[src/rtl/link_ctrl.sv]
// Frame-level link controller: TX framer (preamble, SFD, payload) toward the MSK modulator
// and RX SFD hunter feeding the output FIFO. Optional RX idle timeout: LINK_CTRL_RX_TIMEOUT_EN.
module link_ctrl #(
    parameter int                   FRAME_BITS    = 64,
    parameter int                   PREAMBLE_BITS = 32,
    parameter int                   SFD_WIDTH     = 8,
    parameter logic [SFD_WIDTH-1:0] SFD           = 8'hA7,
    parameter int                   RX_TIMEOUT    = 1024,
    localparam int                  CNT_W         = $clog2(FRAME_BITS + 1)
) (
    input  logic             inClock,
    input  logic             inReset,
    input  logic             inTxStart,
    input  logic             inFifoEmpty,
    input  logic             inFifoData,
    output logic             outFifoReadEnable,
    input  logic             inCoderReady,
    output logic             outCoderData,
    output logic             outCoderEmpty,
    input  logic             inCdrFlag,
    input  logic             inCdrData,
    input  logic             inOutFifoFull,
    output logic             outOutFifoWriteEnable,
    output logic             outOutFifoData,
    output logic             outTxBusy,
    output logic             outRxBusy,
    output logic             outTxDone,
    output logic             outRxDone,
    output logic             outTxUnderrun,
    output logic             outRxOverflow,
    output logic             outRxAbort,
    output logic [CNT_W-1:0] outRxBitCount
);

    localparam int TX_MAX = (FRAME_BITS > PREAMBLE_BITS)
                          ? ((FRAME_BITS > SFD_WIDTH) ? FRAME_BITS : SFD_WIDTH)
                          : ((PREAMBLE_BITS > SFD_WIDTH) ? PREAMBLE_BITS : SFD_WIDTH);
    localparam int TX_CW  = (TX_MAX > 1) ? $clog2(TX_MAX) : 1;
    localparam int FILL_W = $clog2(SFD_WIDTH + 1);

    typedef enum logic [2:0] {
        TX_IDLE,
        TX_PREAMBLE,
        TX_SFD,
        TX_PAYLOAD,
        TX_DONE
    } tx_state_e;

    typedef enum logic {
        RX_HUNT,
        RX_PAYLOAD
    } rx_state_e;

    tx_state_e            tx_state_q;
    logic [TX_CW-1:0]     tx_cnt_q;
    logic                 tx_underrun_q;
    logic [SFD_WIDTH-1:0] sfd_shift;

    rx_state_e            rx_state_q;
    logic [SFD_WIDTH-1:0] rx_sr_q, rx_sr_d;
    logic [FILL_W-1:0]    rx_fill_q, rx_fill_d;
    logic [CNT_W-1:0]     rx_cnt_q, rx_cnt_d;
    logic                 rx_match;
    logic                 rx_frame_end;
    logic                 rx_wr_q;
    logic                 rx_data_q;
    logic                 rx_done_q;
    logic                 rx_ovf_q;

    // ---------------------------------------------------------------- TX
    always_ff @(posedge inClock) begin
        if (inReset) begin
            tx_state_q    <= TX_IDLE;
            tx_cnt_q      <= '0;
            tx_underrun_q <= 1'b0;
        end else begin
            case (tx_state_q)
                TX_IDLE: begin
                    if (inTxStart) begin
                        tx_state_q    <= TX_PREAMBLE;
                        tx_cnt_q      <= '0;
                        tx_underrun_q <= 1'b0;
                    end
                end
                TX_PREAMBLE: begin
                    if (inCoderReady) begin
                        if (tx_cnt_q == TX_CW'(PREAMBLE_BITS - 1)) begin
                            tx_state_q <= TX_SFD;
                            tx_cnt_q   <= '0;
                        end else begin
                            tx_cnt_q <= tx_cnt_q + TX_CW'(1);
                        end
                    end
                end
                TX_SFD: begin
                    if (inCoderReady) begin
                        if (tx_cnt_q == TX_CW'(SFD_WIDTH - 1)) begin
                            tx_state_q <= TX_PAYLOAD;
                            tx_cnt_q   <= '0;
                        end else begin
                            tx_cnt_q <= tx_cnt_q + TX_CW'(1);
                        end
                    end
                end
                TX_PAYLOAD: begin
                    // A consumed slot with nothing to give is an underrun; the frame just waits.
                    if (inCoderReady) begin
                        if (inFifoEmpty) begin
                            tx_underrun_q <= 1'b1;
                        end else if (tx_cnt_q == TX_CW'(FRAME_BITS - 1)) begin
                            tx_state_q <= TX_DONE;
                            tx_cnt_q   <= '0;
                        end else begin
                            tx_cnt_q <= tx_cnt_q + TX_CW'(1);
                        end
                    end
                end
                TX_DONE: tx_state_q <= TX_IDLE;
                default: tx_state_q <= TX_IDLE;
            endcase
        end
    end

    assign sfd_shift = SFD << tx_cnt_q;

    always_comb begin
        outCoderData      = 1'b0;
        outCoderEmpty     = 1'b1;
        outFifoReadEnable = 1'b0;
        case (tx_state_q)
            TX_PREAMBLE: begin
                outCoderData  = ~tx_cnt_q[0];
                outCoderEmpty = 1'b0;
            end
            TX_SFD: begin
                outCoderData  = sfd_shift[SFD_WIDTH-1];
                outCoderEmpty = 1'b0;
            end
            TX_PAYLOAD: begin
                outCoderData      = inFifoData;
                outCoderEmpty     = inFifoEmpty;
                outFifoReadEnable = inCoderReady & ~inFifoEmpty;
            end
            default: ;
        endcase
    end

    assign outTxBusy     = (tx_state_q != TX_IDLE);
    assign outTxDone     = (tx_state_q == TX_DONE);
    assign outTxUnderrun = tx_underrun_q;

    // ---------------------------------------------------------------- RX
    always_comb begin
        rx_sr_d      = {rx_sr_q[SFD_WIDTH-2:0], inCdrData};
        rx_fill_d    = (rx_fill_q == FILL_W'(SFD_WIDTH)) ? rx_fill_q : rx_fill_q + FILL_W'(1);
        rx_match     = inCdrFlag && (rx_fill_d == FILL_W'(SFD_WIDTH)) && (rx_sr_d == SFD);
        rx_cnt_d     = rx_cnt_q + CNT_W'(1);
        rx_frame_end = (rx_cnt_d == CNT_W'(FRAME_BITS));
    end

`ifdef LINK_CTRL_RX_TIMEOUT_EN
    localparam int IDLE_W = $clog2(RX_TIMEOUT + 1);
    logic [IDLE_W-1:0] rx_idle_q;
    logic              rx_abort_q;
`endif

    always_ff @(posedge inClock) begin
        if (inReset) begin
            rx_state_q <= RX_HUNT;
            rx_sr_q    <= '0;
            rx_fill_q  <= '0;
            rx_cnt_q   <= '0;
            rx_wr_q    <= 1'b0;
            rx_data_q  <= 1'b0;
            rx_done_q  <= 1'b0;
            rx_ovf_q   <= 1'b0;
`ifdef LINK_CTRL_RX_TIMEOUT_EN
            rx_idle_q  <= '0;
            rx_abort_q <= 1'b0;
`endif
        end else begin
            rx_wr_q   <= 1'b0;
            rx_done_q <= 1'b0;
`ifdef LINK_CTRL_RX_TIMEOUT_EN
            rx_abort_q <= 1'b0;
`endif
            case (rx_state_q)
                RX_HUNT: begin
                    if (inCdrFlag) begin
                        rx_sr_q   <= rx_sr_d;
                        rx_fill_q <= rx_fill_d;
                    end
                    if (rx_match) begin
                        rx_state_q <= RX_PAYLOAD;
                        rx_cnt_q   <= '0;
                        rx_ovf_q   <= 1'b0;
`ifdef LINK_CTRL_RX_TIMEOUT_EN
                        rx_idle_q  <= IDLE_W'(1);
`endif
                    end
                end
                RX_PAYLOAD: begin
                    if (inCdrFlag) begin
                        rx_cnt_q <= rx_cnt_d;
                        if (!inOutFifoFull) begin
                            rx_wr_q   <= 1'b1;
                            rx_data_q <= inCdrData;
                        end else begin
                            rx_ovf_q <= 1'b1;
                        end
                        if (rx_frame_end) begin
                            rx_state_q <= RX_HUNT;
                            rx_sr_q    <= '0;
                            rx_fill_q  <= '0;
                            rx_done_q  <= 1'b1;
                        end
`ifdef LINK_CTRL_RX_TIMEOUT_EN
                        // Holds the number of cycles elapsed since the last flag, so it is 1 next cycle.
                        rx_idle_q <= IDLE_W'(1);
                    end else if (rx_idle_q >= IDLE_W'(RX_TIMEOUT - 1)) begin
                        rx_state_q <= RX_HUNT;
                        rx_sr_q    <= '0;
                        rx_fill_q  <= '0;
                        rx_abort_q <= 1'b1;
                    end else begin
                        rx_idle_q <= rx_idle_q + IDLE_W'(1);
`endif
                    end
                end
                default: rx_state_q <= RX_HUNT;
            endcase
        end
    end

`ifdef LINK_CTRL_RX_TIMEOUT_EN
    assign outRxAbort = rx_abort_q;
`else
    assign outRxAbort = 1'b0;
`endif

    assign outRxBusy             = (rx_state_q == RX_PAYLOAD);
    assign outRxDone             = rx_done_q;
    assign outRxOverflow         = rx_ovf_q;
    assign outOutFifoWriteEnable = rx_wr_q;
    assign outOutFifoData        = rx_data_q;
    assign outRxBitCount         = rx_cnt_q;

endmodule
[config.mk]
export PLATFORM = ihp-sg13g2
export DESIGN_NAME = link_ctrl
export DESIGN_NICKNAME = d
export VERILOG_FILES = /design/src/rtl/link_ctrl.sv
export SDC_FILE = /design/constraint.sdc
export NUM_CORES = 1
export LEC_CHECK = 0
export BUFFER_PORTS_ARGS = -buffer_cell sg13g2_buf_4
export CAP_MARGIN = 20
export CORE_MARGIN = 30
export CORE_UTILIZATION = 45
export DETAILED_ROUTE_END_ITERATION = 12
export PLACE_DENSITY = 0.75
export SETUP_SLACK_MARGIN = 0.2
export SLEW_MARGIN = 20
export SYNTH_ARGS = -nofsm -noshare
export SYNTH_HDL_FRONTEND = slang
export SYNTH_SLANG_ARGS = --single-unit
[constraint.sdc]
create_clock -name inClock -period 2.9 [get_ports inClock]
set_input_delay 0.145 -clock inClock [delete_from_list [all_inputs] [get_ports inClock]]
set_output_delay 0.145 -clock inClock [all_outputs]
set_load 0.05 [all_outputs]
[ihp-sg13g2_excerpts/config.mk]
# From ihp-sg13g2/config.mk (excerpt)
# The design's config.mk overrides what is set with ?=.
export DONT_USE_CELLS += \
sg13g2_lgcp_1 \
sg13g2_sighold \
sg13g2_slgcp_1 \
sg13g2_dfrbp_2
export IO_PLACER_V ?= Metal2
export IO_PLACER_H ?= Metal3
export MIN_ROUTING_LAYER    ?= Metal2
export MAX_ROUTING_LAYER    ?= Metal5
[ihp-sg13g2_excerpts/tech.lef]
# From ihp-sg13g2/lef/sg13g2_tech.lef (excerpt)
LAYER Metal2
  TYPE ROUTING ;
  DIRECTION VERTICAL ;
  PITCH 0.48 ;
  WIDTH 0.20 ;
END Metal2
LAYER Metal3
  TYPE ROUTING ;
  DIRECTION HORIZONTAL ;
  PITCH 0.42 ;
  WIDTH 0.20 ;
END Metal3
LAYER Metal4
  TYPE ROUTING ;
  DIRECTION VERTICAL ;
  PITCH 0.48 ;
  WIDTH 0.20 ;
END Metal4
LAYER Metal5
  TYPE ROUTING ;
  DIRECTION HORIZONTAL ;
  PITCH 0.42 ;
  WIDTH 0.20 ;
END Metal5
# From ihp-sg13g2/lef/sg13g2_stdcell.lef (excerpt)
SITE CoreSite
  CLASS CORE ;
  SIZE 0.48 BY 3.78 ;
END CoreSite
[ihp-sg13g2_excerpts/setRC.tcl]
# From ihp-sg13g2/setRC.tcl (excerpt)
# kohm/um and pF/um, for estimates until the routed wires are extracted.
set_layer_rc -layer Metal2 -resistance 2.53519E-03 -capacitance 1.69121E-04
set_layer_rc -layer Metal3 -resistance 1.54329E-03 -capacitance 1.82832E-04
set_layer_rc -layer Metal4 -resistance 6.31424E-04 -capacitance 1.66454E-04
set_layer_rc -layer Metal5 -resistance 6.84051E-04 -capacitance 8.57431E-05
set_wire_rc -signal -resistance 2.07259E-03 -capacitance 1.73072E-04
set_wire_rc -clock -resistance 2.48603E-03 -capacitance 1.44812E-04
[ihp-sg13g2_excerpts/cells.lib]
/* Parts of the Liberty data used for synthesis and timing (excerpt, values as in the source).
   Cells: for some kinds of gate, the type with the most instances after synthesis of run 1. Some
   cells of the worst setup path after layout of run 1 are included. Delay tables are given for some
   arcs of that path. Other cells, attributes and tables are omitted. */
/* ihp-sg13g2/lib/sg13g2_stdcell_typ_1p20V_25C.lib */
library (sg13g2_stdcell_typ_1p20V_25C) {
  delay_model : table_lookup;
  capacitive_load_unit (1,pf);
  leakage_power_unit : "1pW";
  time_unit : "1ns";
  voltage_unit : "1V";
  input_threshold_pct_fall : 50;
  input_threshold_pct_rise : 50;
  nom_temperature : 25;
  nom_voltage : 1.2;
  output_threshold_pct_fall : 50;
  output_threshold_pct_rise : 50;
  slew_lower_threshold_pct_fall : 20;
  slew_lower_threshold_pct_rise : 20;
  slew_upper_threshold_pct_fall : 80;
  slew_upper_threshold_pct_rise : 80;
  operating_conditions (sg13g2_stdcell_typ_1p20V_25C) {
    process : 1;
    temperature : 25;
    voltage : 1.2;
  }
  lu_table_template (TIMING_DELAY_7x7ds1) {
    variable_1 : input_net_transition;
    variable_2 : total_output_net_capacitance;
  }
  cell (sg13g2_a21oi_1) {
    area : 9.072;
    cell_leakage_power : 114.477;
    pin (Y) {
      direction : "output";
      function : "!((A1*A2)+B1)";
      max_capacitance : 0.3;
    }
    pin (A1) {
      direction : "input";
      capacitance : 0.00301392;
    }
    pin (A2) {
      direction : "input";
      capacitance : 0.00304949;
    }
    pin (B1) {
      direction : "input";
      capacitance : 0.00287829;
    }
  }
  cell (sg13g2_buf_4) {
    area : 14.5152;
    pin (X) {
      direction : "output";
      function : "A";
      max_capacitance : 1.2;
      timing () {
        related_pin : "A";
        timing_sense : positive_unate;
        timing_type : combinational;
        cell_fall (TIMING_DELAY_7x7ds1) {
          index_1 ("0.0186, 0.0966, 0.174, 0.3294, 0.6408, 1.263, 2.5074");
          index_2 ("0.001, 0.0936, 0.156, 0.2592, 0.432, 0.72, 1.2");
          values ( \
            "0.0624446, 0.126646, 0.162059, 0.219971, 0.3164, 0.47678, 0.744084", \
            "0.0998451, 0.165055, 0.200625, 0.258456, 0.354944, 0.515315, 0.782426", \
            "0.124525, 0.191821, 0.227359, 0.285247, 0.381483, 0.541902, 0.809068", \
            "0.159644, 0.231784, 0.267445, 0.325087, 0.421314, 0.581694, 0.848629", \
            "0.206049, 0.287523, 0.324136, 0.381138, 0.476863, 0.636349, 0.903047", \
            "0.260422, 0.356317, 0.393672, 0.451581, 0.546171, 0.704788, 0.970741", \
            "0.316414, 0.433542, 0.476436, 0.536923, 0.632485, 0.792146, 1.05667" \
          );
        }
      }
    }
    pin (A) {
      direction : "input";
      capacitance : 0.00370215;
    }
  }
  cell (sg13g2_dfrbpq_1) {
    area : 48.9888;
    cell_leakage_power : 510.516;
    pin (Q) {
      direction : "output";
      function : "IQ";
      max_capacitance : 0.3;
    }
    pin (CLK) {
      direction : "input";
      capacitance : 0.00276968;
    }
    pin (D) {
      direction : "input";
      capacitance : 0.00141962;
    }
    pin (RESET_B) {
      direction : "input";
      capacitance : 0.00508666;
    }
    ff (IQ,IQN) {
      clear : "RESET_B'";
      clocked_on : "CLK";
      next_state : "D";
    }
  }
  cell (sg13g2_nand2b_1) {
    area : 9.072;
    pin (Y) {
      direction : "output";
      function : "!(!A_N*B)";
      max_capacitance : 0.3;
      timing () {
        related_pin : "A_N";
        timing_sense : positive_unate;
        timing_type : combinational;
        cell_fall (TIMING_DELAY_7x7ds1) {
          index_1 ("0.0186, 0.0966, 0.174, 0.3294, 0.6408, 1.263, 2.5074");
          index_2 ("0.001, 0.0234, 0.039, 0.0648, 0.108, 0.18, 0.3");
          values ( \
            "0.0626503, 0.158686, 0.222765, 0.32854, 0.505194, 0.799829, 1.29049", \
            "0.0948581, 0.191487, 0.25572, 0.361616, 0.538731, 0.83314, 1.32399", \
            "0.11484, 0.211766, 0.276001, 0.381948, 0.558875, 0.853438, 1.34449", \
            "0.142651, 0.240671, 0.305152, 0.411212, 0.588038, 0.882696, 1.37386", \
            "0.179495, 0.280579, 0.34457, 0.450354, 0.627321, 0.922105, 1.41301", \
            "0.224471, 0.333789, 0.397423, 0.502937, 0.67897, 0.973889, 1.46451", \
            "0.27708, 0.403655, 0.467955, 0.573956, 0.750569, 1.04411, 1.53455" \
          );
        }
      }
    }
    pin (A_N) {
      direction : "input";
      capacitance : 0.00224218;
    }
    pin (B) {
      direction : "input";
      capacitance : 0.00302537;
    }
  }
  cell (sg13g2_nor2_1) {
    area : 7.2576;
    cell_leakage_power : 82.9235;
    pin (Y) {
      direction : "output";
      function : "!(A+B)";
      max_capacitance : 0.3;
    }
    pin (A) {
      direction : "input";
      capacitance : 0.00304068;
    }
    pin (B) {
      direction : "input";
      capacitance : 0.00291906;
    }
  }
  cell (sg13g2_o21ai_1) {
    area : 9.072;
    cell_leakage_power : 126.64;
    pin (Y) {
      direction : "output";
      function : "!((A1+A2)*B1)";
      max_capacitance : 0.3;
    }
    pin (A1) {
      direction : "input";
      capacitance : 0.00337155;
    }
    pin (A2) {
      direction : "input";
      capacitance : 0.0033406;
    }
    pin (B1) {
      direction : "input";
      capacitance : 0.00320963;
    }
  }
}
Word level (Yosys, flattened, before mapping)
Cells that the tools add are included.
{"block": "word_totals", "ff_bits": 33, "word_cells": 108}
{"block": "op_classes", "bitwise_logic": 6, "n_eq_ne": 25, "n_reduce_logical": 15, "addsub": 3, "shift": 1, "muxes": 47}
{"cell": "$mux 6", "n": 8}
{"cell": "$mux 7", "n": 5}
{"cell": "$pmux 7 s2", "n": 2}
{"cell": "$ne 2x2->1 const B", "n": 13}
{"cell": "$mux 3", "n": 8}
{"cell": "$pmux 6 s4", "n": 1}
{"cell": "$mux 4", "n": 4}
{"cell": "$mux 1", "n": 12}
{"cell": "$pmux 3 s4", "n": 1}
{"cell": "$reduce_and 3->1", "n": 3}
{"cell": "$eq 4x4->1 const B", "n": 2}
{"cell": "$eq 8x8->1 const B", "n": 1}
{"cell": "$pmux 1 s2", "n": 4}
{"cell": "$pmux 4 s2", "n": 1}
{"cell": "$reduce_and 8->1", "n": 1}
{"cell": "$shl 8x6->8 const A", "n": 1}
{"cell": "$add 7x1->7 const B", "n": 1}
{"cell": "$eq 7x7->1 const B", "n": 1}
{"cell": "$add 6x1->6 const B", "n": 1}
{"cell": "$eq 3x2->1 const B", "n": 2}
{"cell": "$eq 6x3->1 const B", "n": 1}
{"cell": "$eq 6x5->1 const B", "n": 1}
{"cell": "$eq 6x6->1 const B", "n": 1}
{"cell": "$reduce_and 6->1", "n": 1}
{"cell": "other kinds (16)", "n": 21}

Logic depth before layout (Yosys ltp)
Gate-level depths: netlist of run 1.
{"block": "depth", "word_depth": 7, "depth_mapped": 7, "ltp_nobuf": 5}

Worst setup path before layout of run 1
No wires, ideal clock.
{"block": "synth_path", "kind": "register -> output", "from": "reg tx_state_q[1]", "to": "out outFifoReadEnable", "t_arrival_ps": 975, "n_path_buf": 1, "path_slack_ps": 1780, "path_stages_with_launch": 4, "path_cell_list": "dfrbpq_1 > buf_1 > nand2_1 > nor3_1"}
{"block": "synth_between", "elab_chain_cells": 2}
{"element": "from (decl)", "line_no": "54", "source": "tx_state_e tx_state_q;"}
{"element": "from (signal assigned)", "line_no": "73", "source": "tx_state_q <= TX_IDLE;"}
{"element": "from (signal assigned)", "line_no": "80", "source": "tx_state_q <= TX_PREAMBLE;"}
{"element": "from (signal assigned)", "line_no": "88", "source": "tx_state_q <= TX_SFD;"}
{"element": "$eq 3x2->1", "line_no": "130", "source": "case (tx_state_q)"}
{"element": "$mux 1", "line_no": "130"}
{"element": "to (decl)", "line_no": "16", "source": "output logic outFifoReadEnable,"}
Every way passes these cells.

Worst setup path in the final report of run 1
{"block": "layout_path", "from": "reg tx_state_q[1]", "to": "out outCoderEmpty"}
{"block": "layout_between", "elab_chain_cells": 3}
{"element": "$eq 3x1->1 or $eq 3x2->1 (tied branches)", "line_no": "130"}
{"element": "$reduce_or 2->1 (no line)"}
{"element": "$pmux 1 s2 *", "line_no": "130"}
{"element": "to (decl)", "line_no": "19", "source": "output logic outCoderEmpty,"}
Every way passes the cells marked *; elsewhere a longest branch is shown, timed or not.

Use of the excerpt's cells after synthesis of run 1
{"lib_cell": "dfrbpq_1", "n": 33, "total_area_um2": 1616.6}
{"lib_cell": "nor2_1", "n": 18, "total_area_um2": 130.6}
{"lib_cell": "o21ai_1", "n": 17, "total_area_um2": 154.2}
{"lib_cell": "a21oi_1", "n": 15, "total_area_um2": 136.1}
{"lib_cell": "nand2b_1", "n": 8, "total_area_um2": 72.6}
{"lib_cell": "types not in the excerpt (32)", "n": 128, "total_area_um2": 1329.9}
{"lib_cell": "total", "n": 219, "total_area_um2": 3440.0}

Worst setup path after layout of run 1, arc by arc
Loads are pin plus wire capacitance. Wire resistance can move a delay away from a plain table lookup.
{"block": "layout_launch", "kind": "register -> output", "launch_clk_at_ns": 0.2260}
{"lib_cell": "dfrbpq_1", "pins": "CLK to Q", "edge_in_out": "rise to rise", "input_wire_delay_ns": 0.0000, "input_transition_ns": 0.0442, "load_pF": 0.0218, "arc_delay_ns": 0.2293, "out_arrival_ns": 0.4553}
{"lib_cell": "buf_1", "pins": "A to X", "edge_in_out": "rise to rise", "input_wire_delay_ns": 0.0001, "input_transition_ns": 0.0956, "load_pF": 0.0287, "arc_delay_ns": 0.1634, "out_arrival_ns": 0.6188}
{"lib_cell": "buf_1", "pins": "A to X", "edge_in_out": "rise to rise", "input_wire_delay_ns": 0.0004, "input_transition_ns": 0.1230, "load_pF": 0.0202, "arc_delay_ns": 0.1468, "out_arrival_ns": 0.7660}
{"lib_cell": "nor2_1", "pins": "B to Y", "edge_in_out": "rise to fall", "input_wire_delay_ns": 0.0001, "input_transition_ns": 0.0904, "load_pF": 0.0131, "arc_delay_ns": 0.0819, "out_arrival_ns": 0.8479}
{"lib_cell": "or2_1", "pins": "B to X", "edge_in_out": "fall to fall", "input_wire_delay_ns": 0.0001, "input_transition_ns": 0.0730, "load_pF": 0.0224, "arc_delay_ns": 0.1707, "out_arrival_ns": 1.0187}
{"lib_cell": "nand2b_1", "pins": "A_N to Y", "edge_in_out": "fall to fall", "input_wire_delay_ns": 0.0001, "input_transition_ns": 0.0863, "load_pF": 0.0039, "arc_delay_ns": 0.1033, "out_arrival_ns": 1.1221}
{"lib_cell": "buf_4", "pins": "A to X", "edge_in_out": "fall to fall", "input_wire_delay_ns": 0.0000, "input_transition_ns": 0.0404, "load_pF": 0.0540, "arc_delay_ns": 0.1090, "out_arrival_ns": 1.2311}
{"block": "layout_path_end", "t_arrival_ns": 1.2323, "t_required_ns": 2.7550, "path_slack_ns": 1.5227}

==> out/metrics.cfg, run 1 <==
[route]
routed_via_density=5.468
drt_first_pass_iters=4
vias=1602
postRouteAntennaNets=0
wl_per_cell_microns=20.53
drt-initial-drc-count=120
drt_drc_violations_left=0
wl_mm=6.016

[clock_tree]
h-tree-depth=3
cts-root-buf=buf_4
cts.sinks=33
clock_latency_ps=230
ctsResizeCount=0
cts.path.max_buffers=2
numCtsBuffers=9
cts_tree=built
hold_buffers=0
cts_setup_buffers=0
clk_pin_slew_ps=40

[synthesis]
synth_cell_type_count=37
yosys.area_share.simple=0.3022
synth-seq-area-share=0.4699
netlist_top_cells_area=dfrbpq_1 47%, o21ai_1 4.5%, a21o_1 4.4%, a21oi_1 4.0%, nor2_1 3.8%
yosysWarnings=1
yosysMostFrequentCell=dfrbpq_1
synth_compound_area_frac=0.1434
syn_area_per_cell_sq_um=15.71
synth_ff_type=dfrbpq_1
ys_top_cells_by_count=33 x dfrbpq_1, 18 x nor2_1, 17 x o21ai_1, 15 x a21oi_1
ys_ff_latch=33
syn_area_sq_um=3440
synth_cells=219
synth_top_area_cell=dfrbpq_1
synth_xor_xnor_area_share=0.01688
synth_comb_area_leader=simple AND/OR/NAND/NOR gates
synth_top_area_share=0.4699
synth_mux_area_frac=0.01055

[critical_path]
path_cells=buf_1 > buf_1 > nor2_1 > or2_1 > nand2b_1 > buf_4
reg2regPathDepth=6
crit_start=tx_state_q[1]$_SDFFE_PP0P_
startpoint_type=flip-flop
critPathMaxFanout=7
worstSetupPathType=reg -> out
crit_path_top_delay_cell=dfrbpq_1
crit_path_frequent_cell=buf_1
crit_path_end_kind=output port
worst_r2r_startpoint=tx_state_q[1]$_SDFFE_PP0P_
endpoint=outCoderEmpty
r2r-end=tx_cnt_q[4]$_SDFFE_PP0P_
required_ps=2760
slowest_delay_ps=230
r2r_setup_slack_ps=1700
cp.arrival_ps=1230

[floorplan]
row_count=23
start_util=0.4554
core_sq_um=7553
dieArea_sq_um=21740
io_pins=28
die_h_microns=147.4
die_w_microns=147.4
taps=0

[worst_hold_path]
min_from=inOutFifoFull
hold_class=in -> reg

[status]
outcome=finished clean

[finish]
syn_to_final_growth_pct=20.99
fin_nets=297
stdcell_count=293
num_antenna_cells=0
n_fill_cell=452
drive_gt1_frac=0.1468

[placement]
port_buffers=26
place_congestion=0.4897
dpl.cell_count=277
dp_hpwl_mm=4.785

[global_routing]
antenna_found_initial=0
grt_pass1_wl_mm=9.835
grt_usage=0.04043
overflow=0
grt_max_degree=9
grt_pass1_vias=1622

[power]
power.switching_uw=231.1
vdd_ir_drop_max_v=0.002187
power_frac_comb=0.165
power_density_nw_per_um2=253.2
p_clk_frac=0.223
p_leak_uw=0.2261
internal_power_uw=822.4
power_frac_seq=0.611
p_sw_frac=0.2193

[timing]
fin_worst_skew_ps=7.639
slew_viol_final=0
finalHoldViolCount=0
rsz0062_at_grt=no
setup_viol_count_final=0
slew_headroom=0.9123
setup_tns_ps=0
fin_crit_ps=1377
tightestPinTransition_ps=219.9
max_clock_freq_mhz=726.1
drv_fanout=0
period_share=0.4749
holdWs_ps=65.47

[job]
cap_viol_max_count=0

## worst min path at each step
stage | slack, ps | cells after the start | end
after detailed placement | 300 | 2 | outOutFifoWriteEnable$_SDFF_PP0_
after CTS | 50 | 2 | outOutFifoWriteEnable$_SDFF_PP0_
after global routing | 50 | 2 | outOutFifoWriteEnable$_SDFF_PP0_
after floorplan | 200 | 1 | outOutFifoWriteEnable$_SDFF_PP0_
final | 70 | 2 | outOutFifoWriteEnable$_SDFF_PP0_
after global placement | 290 | 2 | outOutFifoWriteEnable$_SDFF_PP0_
## layout by cell type, fill, tap and decap left out, types with 2 or more instances in the layout
cell type	instances
nor4_2	2
nand3_1	10
and2_1	14
nor2b_1	4
nand3b_1	7
xnor2_1	2
dfrbpq_1	33
a21o_1	12
nand2_1	14
xor2_1	2
buf_4	35
nor4_1	6
a22oi_1	2
nor2_1	18
nor3_1	12
or2_1	6
inv_1	18
o21ai_1	17
nand2b_1	8
a21oi_1	15
mux2_1	2
tiehi	33
buf_1	9
## logic make-up (layout without fill, tap and decap cells)
logic type,Yosys count,count (layout)
xor gates and xnor gates,4,4
muxes,2,2
other,2,34
buffers and inverters,20,62
and+or+nand+nor,110,110
AOI/OAI and AO/OA,48,48
DFF,33,33
## area by class of cell
cell class	count	area, sq um	share of cell area
flip-flops and latches	33	1617	0.3884
clock buffers	9	130.6	0.03139
clock inverters	7	38.10	0.009154
tie cells	34	246.8	0.05929
repair buffers	35	442.7	0.1064
multi-input cells	164	1628	0.3910
inverters	11	59.88	0.01439
## worst max-delay path: cells and delay by family, from the launching register on
| kind | cells | cell delay, ps |
|---|---|---|
| buffers and inverters | 3 | 420 |
| AND/OR/NAND/NOR | 3 | 350 |
| flip-flops | 1 | 230 |
## per-stage QoR
| stage | instance area (sq um) | setup slack, ps | power [uW] | utilization |
|---|---|---|---|---|
| 4_1_cts | 4162 | 1517 | 1062 | 0.5510 |
| 5_1_grt | 4162 | 1395 | 1097 | 0.5510 |
| 3_5_place_dp | 3993 | 1740 | 826.4 | 0.5287 |
| 2_1_floorplan | 3672 | 1780 | 806.0 | - |
| 3_3_place_gp | 3993 | 1723 | 823.2 | 0.5287 |
| 6_report | 4162 | 1523 | 1054 | 0.5510 |
## per-layer routing
layer | up-vias | global-route usage | wire length [microns]
Metal1 | 892 | - | -
Metal4 | 0 | 0 | 86
Metal2 | 698 | 0.1071 | 3389
Metal5 | - | 0 | 0
Metal3 | 12 | 0.06004 | 2540
## power groups by stage
stage	combinational (uW)	clock, uW	sequential (uW)
after global placement	172	0	651
after CTS	176	243	644
after detailed placement	175	0	652
final	174	235	644
after floorplan	155	0	651
after global routing	191	260	645
## state kept, by name, indices dropped and copies added (netlist names)
signal / count
outOutFifoData: 1
outOutFifoWriteEnable: 1
rx_sr_q: 7
tx_cnt_q: 6
outRxDone: 1
outTxUnderrun: 1
outRxBusy: 1
outRxOverflow: 1
rx_fill_q: 4
outRxBitCount: 7
tx_state_q: 3
No activity file was read; power rests on OpenSTA's default activity.
==> inputs of run 2 (changes only) <==
--- a/config.mk
+++ b/config.mk
@@ -10,7 +10,7 @@
 export CORE_MARGIN = 30
 export CORE_UTILIZATION = 45
 export DETAILED_ROUTE_END_ITERATION = 12
-export PLACE_DENSITY = 0.75
+export PLACE_DENSITY = 0.77
 export SETUP_SLACK_MARGIN = 0.2
 export SLEW_MARGIN = 20
 export SYNTH_ARGS = -nofsm -noshare
==> constraint.sdc (replaced) <==
create_clock -name inClock -period 1.2 [get_ports inClock]
set_input_delay 0.06 -clock inClock [delete_from_list [all_inputs] [get_ports inClock]]
set_output_delay 0.06 -clock inClock [all_outputs]
set_load 0.05 [all_outputs]
==> out/metrics.cfg, run 2 (same netlist as run 1, synthesis figures left out) <==
[clock_tree]
cts-root-buf=buf_4
cts.path.max_buffers=2  ; unchanged
cts.sinks=33  ; unchanged
clk_pin_slew_ps=50  ; about the same
h-tree-depth=3  ; unchanged
numCtsBuffers=9  ; unchanged
clock_latency_ps=230  ; about the same
cts_tree=built

[placement]
port_buffers=26  ; unchanged
pre_cts_slack_ps=129.9  ; -1610 ps
dp_hpwl_mm=4.795  ; +0.19%
place_congestion=0.4951  ; +1.1%

[critical_path]
critPathMaxFanout=7  ; unchanged
required_ps=1320  ; -1440 ps
r2r_setup_slack_ps=120  ; -1580 ps
crit_path_end_kind=flip-flop
cp.arrival_ps=1200  ; -30 ps
startpoint_type=flip-flop
worstSetupPathType=reg -> reg

[timing]
period_share=0.9021
max_clock_freq_mhz=923.8
final.setup.worst_slack_ps=117.5  ; -1405 ps
setup_tns_ps=0  ; unchanged
slew_viol_final=0  ; unchanged
rsz0062_at_grt=yes
fin_crit_ps=1082
tightestPinTransition_ps=207.1  ; -12.78 ps
fin_worst_skew_ps=11.11  ; +3.470 ps
finalHoldViolCount=0  ; unchanged
setup_viol_count_final=0  ; unchanged
slew_headroom=0.9174  ; +0.005098
drv_fanout=0  ; unchanged

[finish]
num_antenna_cells=0  ; unchanged
final_cell_mix=34 x buf_4, 33 x tiehi, 31 x buf_1
syn_to_final_growth_pct=37.24
drive_gt1_frac=0.2746  ; +0.1279
fin_util=0.6250  ; +0.07398
fin_nets=339  ; +14%
final_common_cell=buf_4

[route]
drt-initial-drc-count=157  ; +31%
postRouteAntennaNets=0  ; unchanged
drt_drc_violations_left=0  ; unchanged
detailroute.wirelength.metal4_microns=379  ; +340%
wl_per_cell_microns=21.01  ; +2.3%
routed_via_density=5.475  ; +0.13%
drt_first_pass_iters=4  ; unchanged
top_layer=Metal4
vias=1834  ; +14%
wl_metal2_mm=3.896  ; +15%
wl_mm=7.039  ; +17%
dr_wl_metal3_mm=2.763  ; +8.8%

[global_routing]
antenna_found_initial=0  ; unchanged
grt_usage=0.04432  ; +0.003892
grt_pass1_vias=1700  ; +4.8%
grt_max_degree=9  ; unchanged
grt_pass1_wl_mm=10.72  ; +9.0%
overflow=0  ; unchanged

[floorplan]
taps=0  ; unchanged
dieArea_sq_um=21740  ; unchanged
core_sq_um=7553  ; unchanged
row_count=23  ; unchanged
die_w_microns=147.4  ; unchanged
io_pins=28  ; unchanged
die_h_microns=147.4  ; unchanged
start_util=0.4554  ; unchanged

[power]
power_density_nw_per_um2=570.9  ; +130%
p_leak_uw=0.2023  ; -11%
vdd_ir_drop_max_v=0.007702  ; +250%
power_uw=2695  ; +160%

[worst_hold_path]
hold_class=in -> reg

[status]
outcome=finished clean

[job]
cap_viol_max_count=0  ; unchanged

[run 2: cell count changes in the layout (fill, tap and decap cells not counted), moves of 6 or more]
cell | before | now
buf_2 | 0 | 13
dfrbpq_2 | 0 | 15
buf_1 | 9 | 31
dfrbpq_1 | 33 | 18
buf_8 | 0 | 6
[run 2: worst paths after layout]
| path | from | endpoint | cells past startpoint |
|---|---|---|---|
| min reg2reg | outRxOverflow$_SDFFE_PP0P_ | outRxOverflow$_SDFFE_PP0P_ | 2 |
| max | tx_state_q[0]$_SDFFE_PP0P_ | tx_state_q[0]$_SDFFE_PP0P_ | 5 |
| min | inCdrData | outOutFifoData$_SDFFE_PP0P_ | 3 |
| max reg2reg | tx_state_q[0]$_SDFFE_PP0P_ | tx_state_q[0]$_SDFFE_PP0P_ | 5 |
[run 2: final cells by class]
type,count,area (sq um)
Tie cell,34,246.8
Sequential cell,33,1644
Inverter,11,65.32
Multi-Input combinational cell,164,1716
Fill cell,411,2832
Clock inverter,7,38.10
Timing Repair Buffer,77,880.0
Clock buffer,9,130.6
[run 2: through the flow]
stage	hold WS (ps)	area, sq um	std cells
CTS	17.95	4449	316
detailed placement	203.1	4024	278
floorplan	115.9	3694	251
global route	11.70	4721	335
global placement	207.8	4024	278
finish	29.93	4721	335
[run 2: worst max-delay path, cell delays in order, from the launching register on]
cell	delay, ps
dfrbpq_2	240
buf_1	90
and4_2	180
o21ai_1	90
a221oi_1	180
mux2_1	190
[run 2: timing repair]
item | 4_1_cts | 5_1_grt
pin swaps | 12 | 31
hold endpoints to repair | 3 | 0
resized for setup | 13 | 29
setup buffers | 20 | 19
endpoints found under the setup margin | 17 | 33
hold buffers | 2 | 0
[run 2: routing by layer]
layer / vias up / track usage
Metal5: - / 0
Metal4: 0 / 0
Metal3: 70 / 0.06231
Metal2: 786 / 0.1220
Metal1: 978 / -
[run 2: power by group]
group	switching, uW	total (uW)	internal, uW
Sequential	31.7	1570	1540
Combinational	300	558	258
Clock	271	563	292
Total	602	2700	2090
==> inputs of run 3 (changes only) <==
--- a/config.mk
+++ b/config.mk
@@ -5,9 +5,9 @@
 export SDC_FILE = /design/constraint.sdc
 export NUM_CORES = 1
 export LEC_CHECK = 0
-export BUFFER_PORTS_ARGS = -buffer_cell sg13g2_buf_4
+export BUFFER_PORTS_ARGS = -buffer_cell sg13g2_buf_2
 export CAP_MARGIN = 20
-export CORE_MARGIN = 30
+export CORE_MARGIN = 17
 export CORE_UTILIZATION = 45
 export DETAILED_ROUTE_END_ITERATION = 12
 export PLACE_DENSITY = 0.77
==> out/metrics.cfg, run 3 (same netlist as run 1, synthesis figures left out) <==
[status]
outcome=finished clean

[clock_tree]
h-tree-depth=3  ; unchanged
cts.sinks=33  ; unchanged
cts.path.max_buffers=2  ; unchanged
clock_latency_ps=230  ; about the same
cts_tree=built
cts-root-buf=buf_4
numCtsBuffers=9  ; unchanged
clk_pin_slew_ps=40  ; about the same

[global_routing]
gr-max-usage-layer=Metal2
grt_pass1_vias=1724  ; +1.4%
antenna_found_initial=0  ; unchanged
grt_max_degree=9  ; unchanged
use_metal2=0.1748  ; +0.05281
grt_use_metal4=0.002908  ; +0.002908
grt_usage=0.06417  ; +0.01985
overflow=0  ; unchanged
grt_use_metal3=0.08957  ; +0.02727
grt_pass1_wl_mm=10.18  ; -5.0%

[finish]
fin_nets=336  ; -0.88%
syn_to_final_growth_pct=33.18
drive_gt1_frac=0.2530  ; -0.02161
n_fill_cell=377  ; -8.3%
num_antenna_cells=0  ; unchanged
final_common_cell=buf_1
final_cell_mix=35 x buf_1, 33 x tiehi, 27 x buf_2
fin_util=0.6341  ; +0.009073

[timing]
period_share=0.8948  ; -0.007257
setup_viol_count_final=0  ; unchanged
drv_fanout=0  ; unchanged
slew_headroom=0.9230  ; +0.005574
tightestPinTransition_ps=193.1  ; -13.97 ps
rsz0062_at_grt=yes
slew_viol_final=0  ; unchanged
holdWs_ps=52.65  ; +22.71 ps
finalHoldViolCount=0  ; unchanged
final.setup.worst_slack_ps=126.2  ; +8.708 ps
max_clock_freq_mhz=931.3  ; +0.81%
fin_worst_skew_ps=9.745  ; -1.364 ps
fin_crit_ps=1074  ; -8.708 ps
setup_tns_ps=0  ; unchanged

[critical_path]
worst_r2r_startpoint=tx_cnt_q[3]$_SDFFE_PP0P_
startpoint_type=flip-flop
crit_start=tx_cnt_q[5]$_SDFFE_PP0P_
required_ps=1140  ; -180 ps
critPathMaxFanout=4  ; -3
worstSetupPathType=reg -> out
cp.arrival_ps=1010  ; -190 ps
crit_path_end_kind=output port

[route]
drt-initial-drc-count=130  ; -17%
drt_drc_violations_left=0  ; unchanged
wl_per_cell_microns=21.31  ; +1.4%
postRouteAntennaNets=0  ; unchanged
routed_via_density=5.717  ; +4.4%
vias=1898  ; +3.5%
wl_mm=7.074  ; +0.50%
wl_metal2_mm=3.838  ; -1.5%
drt_first_pass_iters=4  ; unchanged
detailroute.wirelength.metal4_microns=489  ; +29%
dr_wl_metal3_mm=2.746  ; -0.62%

[job]
cap_viol_max_count=0  ; unchanged

[placement]
port_buffers=26  ; unchanged
dp_hpwl_mm=4.527  ; -5.6%
place_congestion=0.4724  ; -4.6%
pre_cts_slack_ps=127.0  ; -2.917 ps

[floorplan]
io_pins=28  ; unchanged
row_count=22  ; -4.3%
dieArea_sq_um=14750  ; -32%
taps=0  ; unchanged
die_w_microns=121.4  ; -18%
start_util=0.4761  ; +0.02070
die_h_microns=121.4  ; -18%
core_sq_um=7225  ; -4.3%

[worst_hold_path]
hold_class=in -> reg
min_from=inCdrData

[power]
power_density_nw_per_um2=597.6  ; +4.7%
p_leak_uw=0.1892  ; -6.5%
vdd_ir_drop_max_v=0.007142  ; -7.3%

[run 3: area by class of cell]
type                            count  area [sq um]  area share
Multi-Input combinational cell    164          1702      0.3715
Sequential cell                    33          1647      0.3596
Timing Repair Buffer               74         756.6      0.1651
Tie cell                           34         246.8     0.05386
Clock buffer                        9         130.6     0.02851
Inverter                           11         59.88     0.01307
Clock inverter                      7         38.10    0.008317
[run 3: through the flow]
step / power, uW / area (sq um) / std cells
floorplan: 1952 / 3694 / 251
global placement: 1975 / 3888 / 279
detailed placement: 1981 / 3888 / 279
CTS: 2660 / 4291 / 308
global route: 2846 / 4581 / 332
finish: 2738 / 4581 / 332
[run 3: layer usage]
layer / vias up / part of all wire
Metal4: 0 / 0.069
Metal5: - / 0
Metal3: 89 / 0.39
Metal1: 967 / -
Metal2: 842 / 0.54
[run 3: worst paths after layout]
path,end,slack (ps),cells past startpoint
hold / removal,outOutFifoData$_SDFFE_PP0P_,50,3
setup / recovery,outCoderData,130,4
hold reg to reg,outRxOverflow$_SDFFE_PP0P_,290,2
setup reg to reg,tx_state_q[0]$_SDFFE_PP0P_,130,5
[run 3: worst max-delay path, cell delays in order, from the launching register on]
cell	delay, ps
dfrbpq_2	210
nor4_2	210
nand3_1	170
a21oi_2	100
buf_8	100
[run 3: report_power, final]
| part | internal (uW) | switching [uW] | total [uW] |
|---|---|---|---|
| combinational | 274 | 317 | 591 |
| clock | 292 | 277 | 569 |
| sequential | 1540 | 33.8 | 1580 |
| total | 2110 | 628 | 2740 |
[run 3: what timing repair did]
item | 4_1_cts | 5_1_grt
hold endpoints to repair | 1 | 0
resized for setup | 23 | 19
setup buffers | 12 | 24
cloned | 0 | 0
pin swaps | 18 | 16
setup endpoints to repair | 20 | 33
hold buffers | 1 | 0
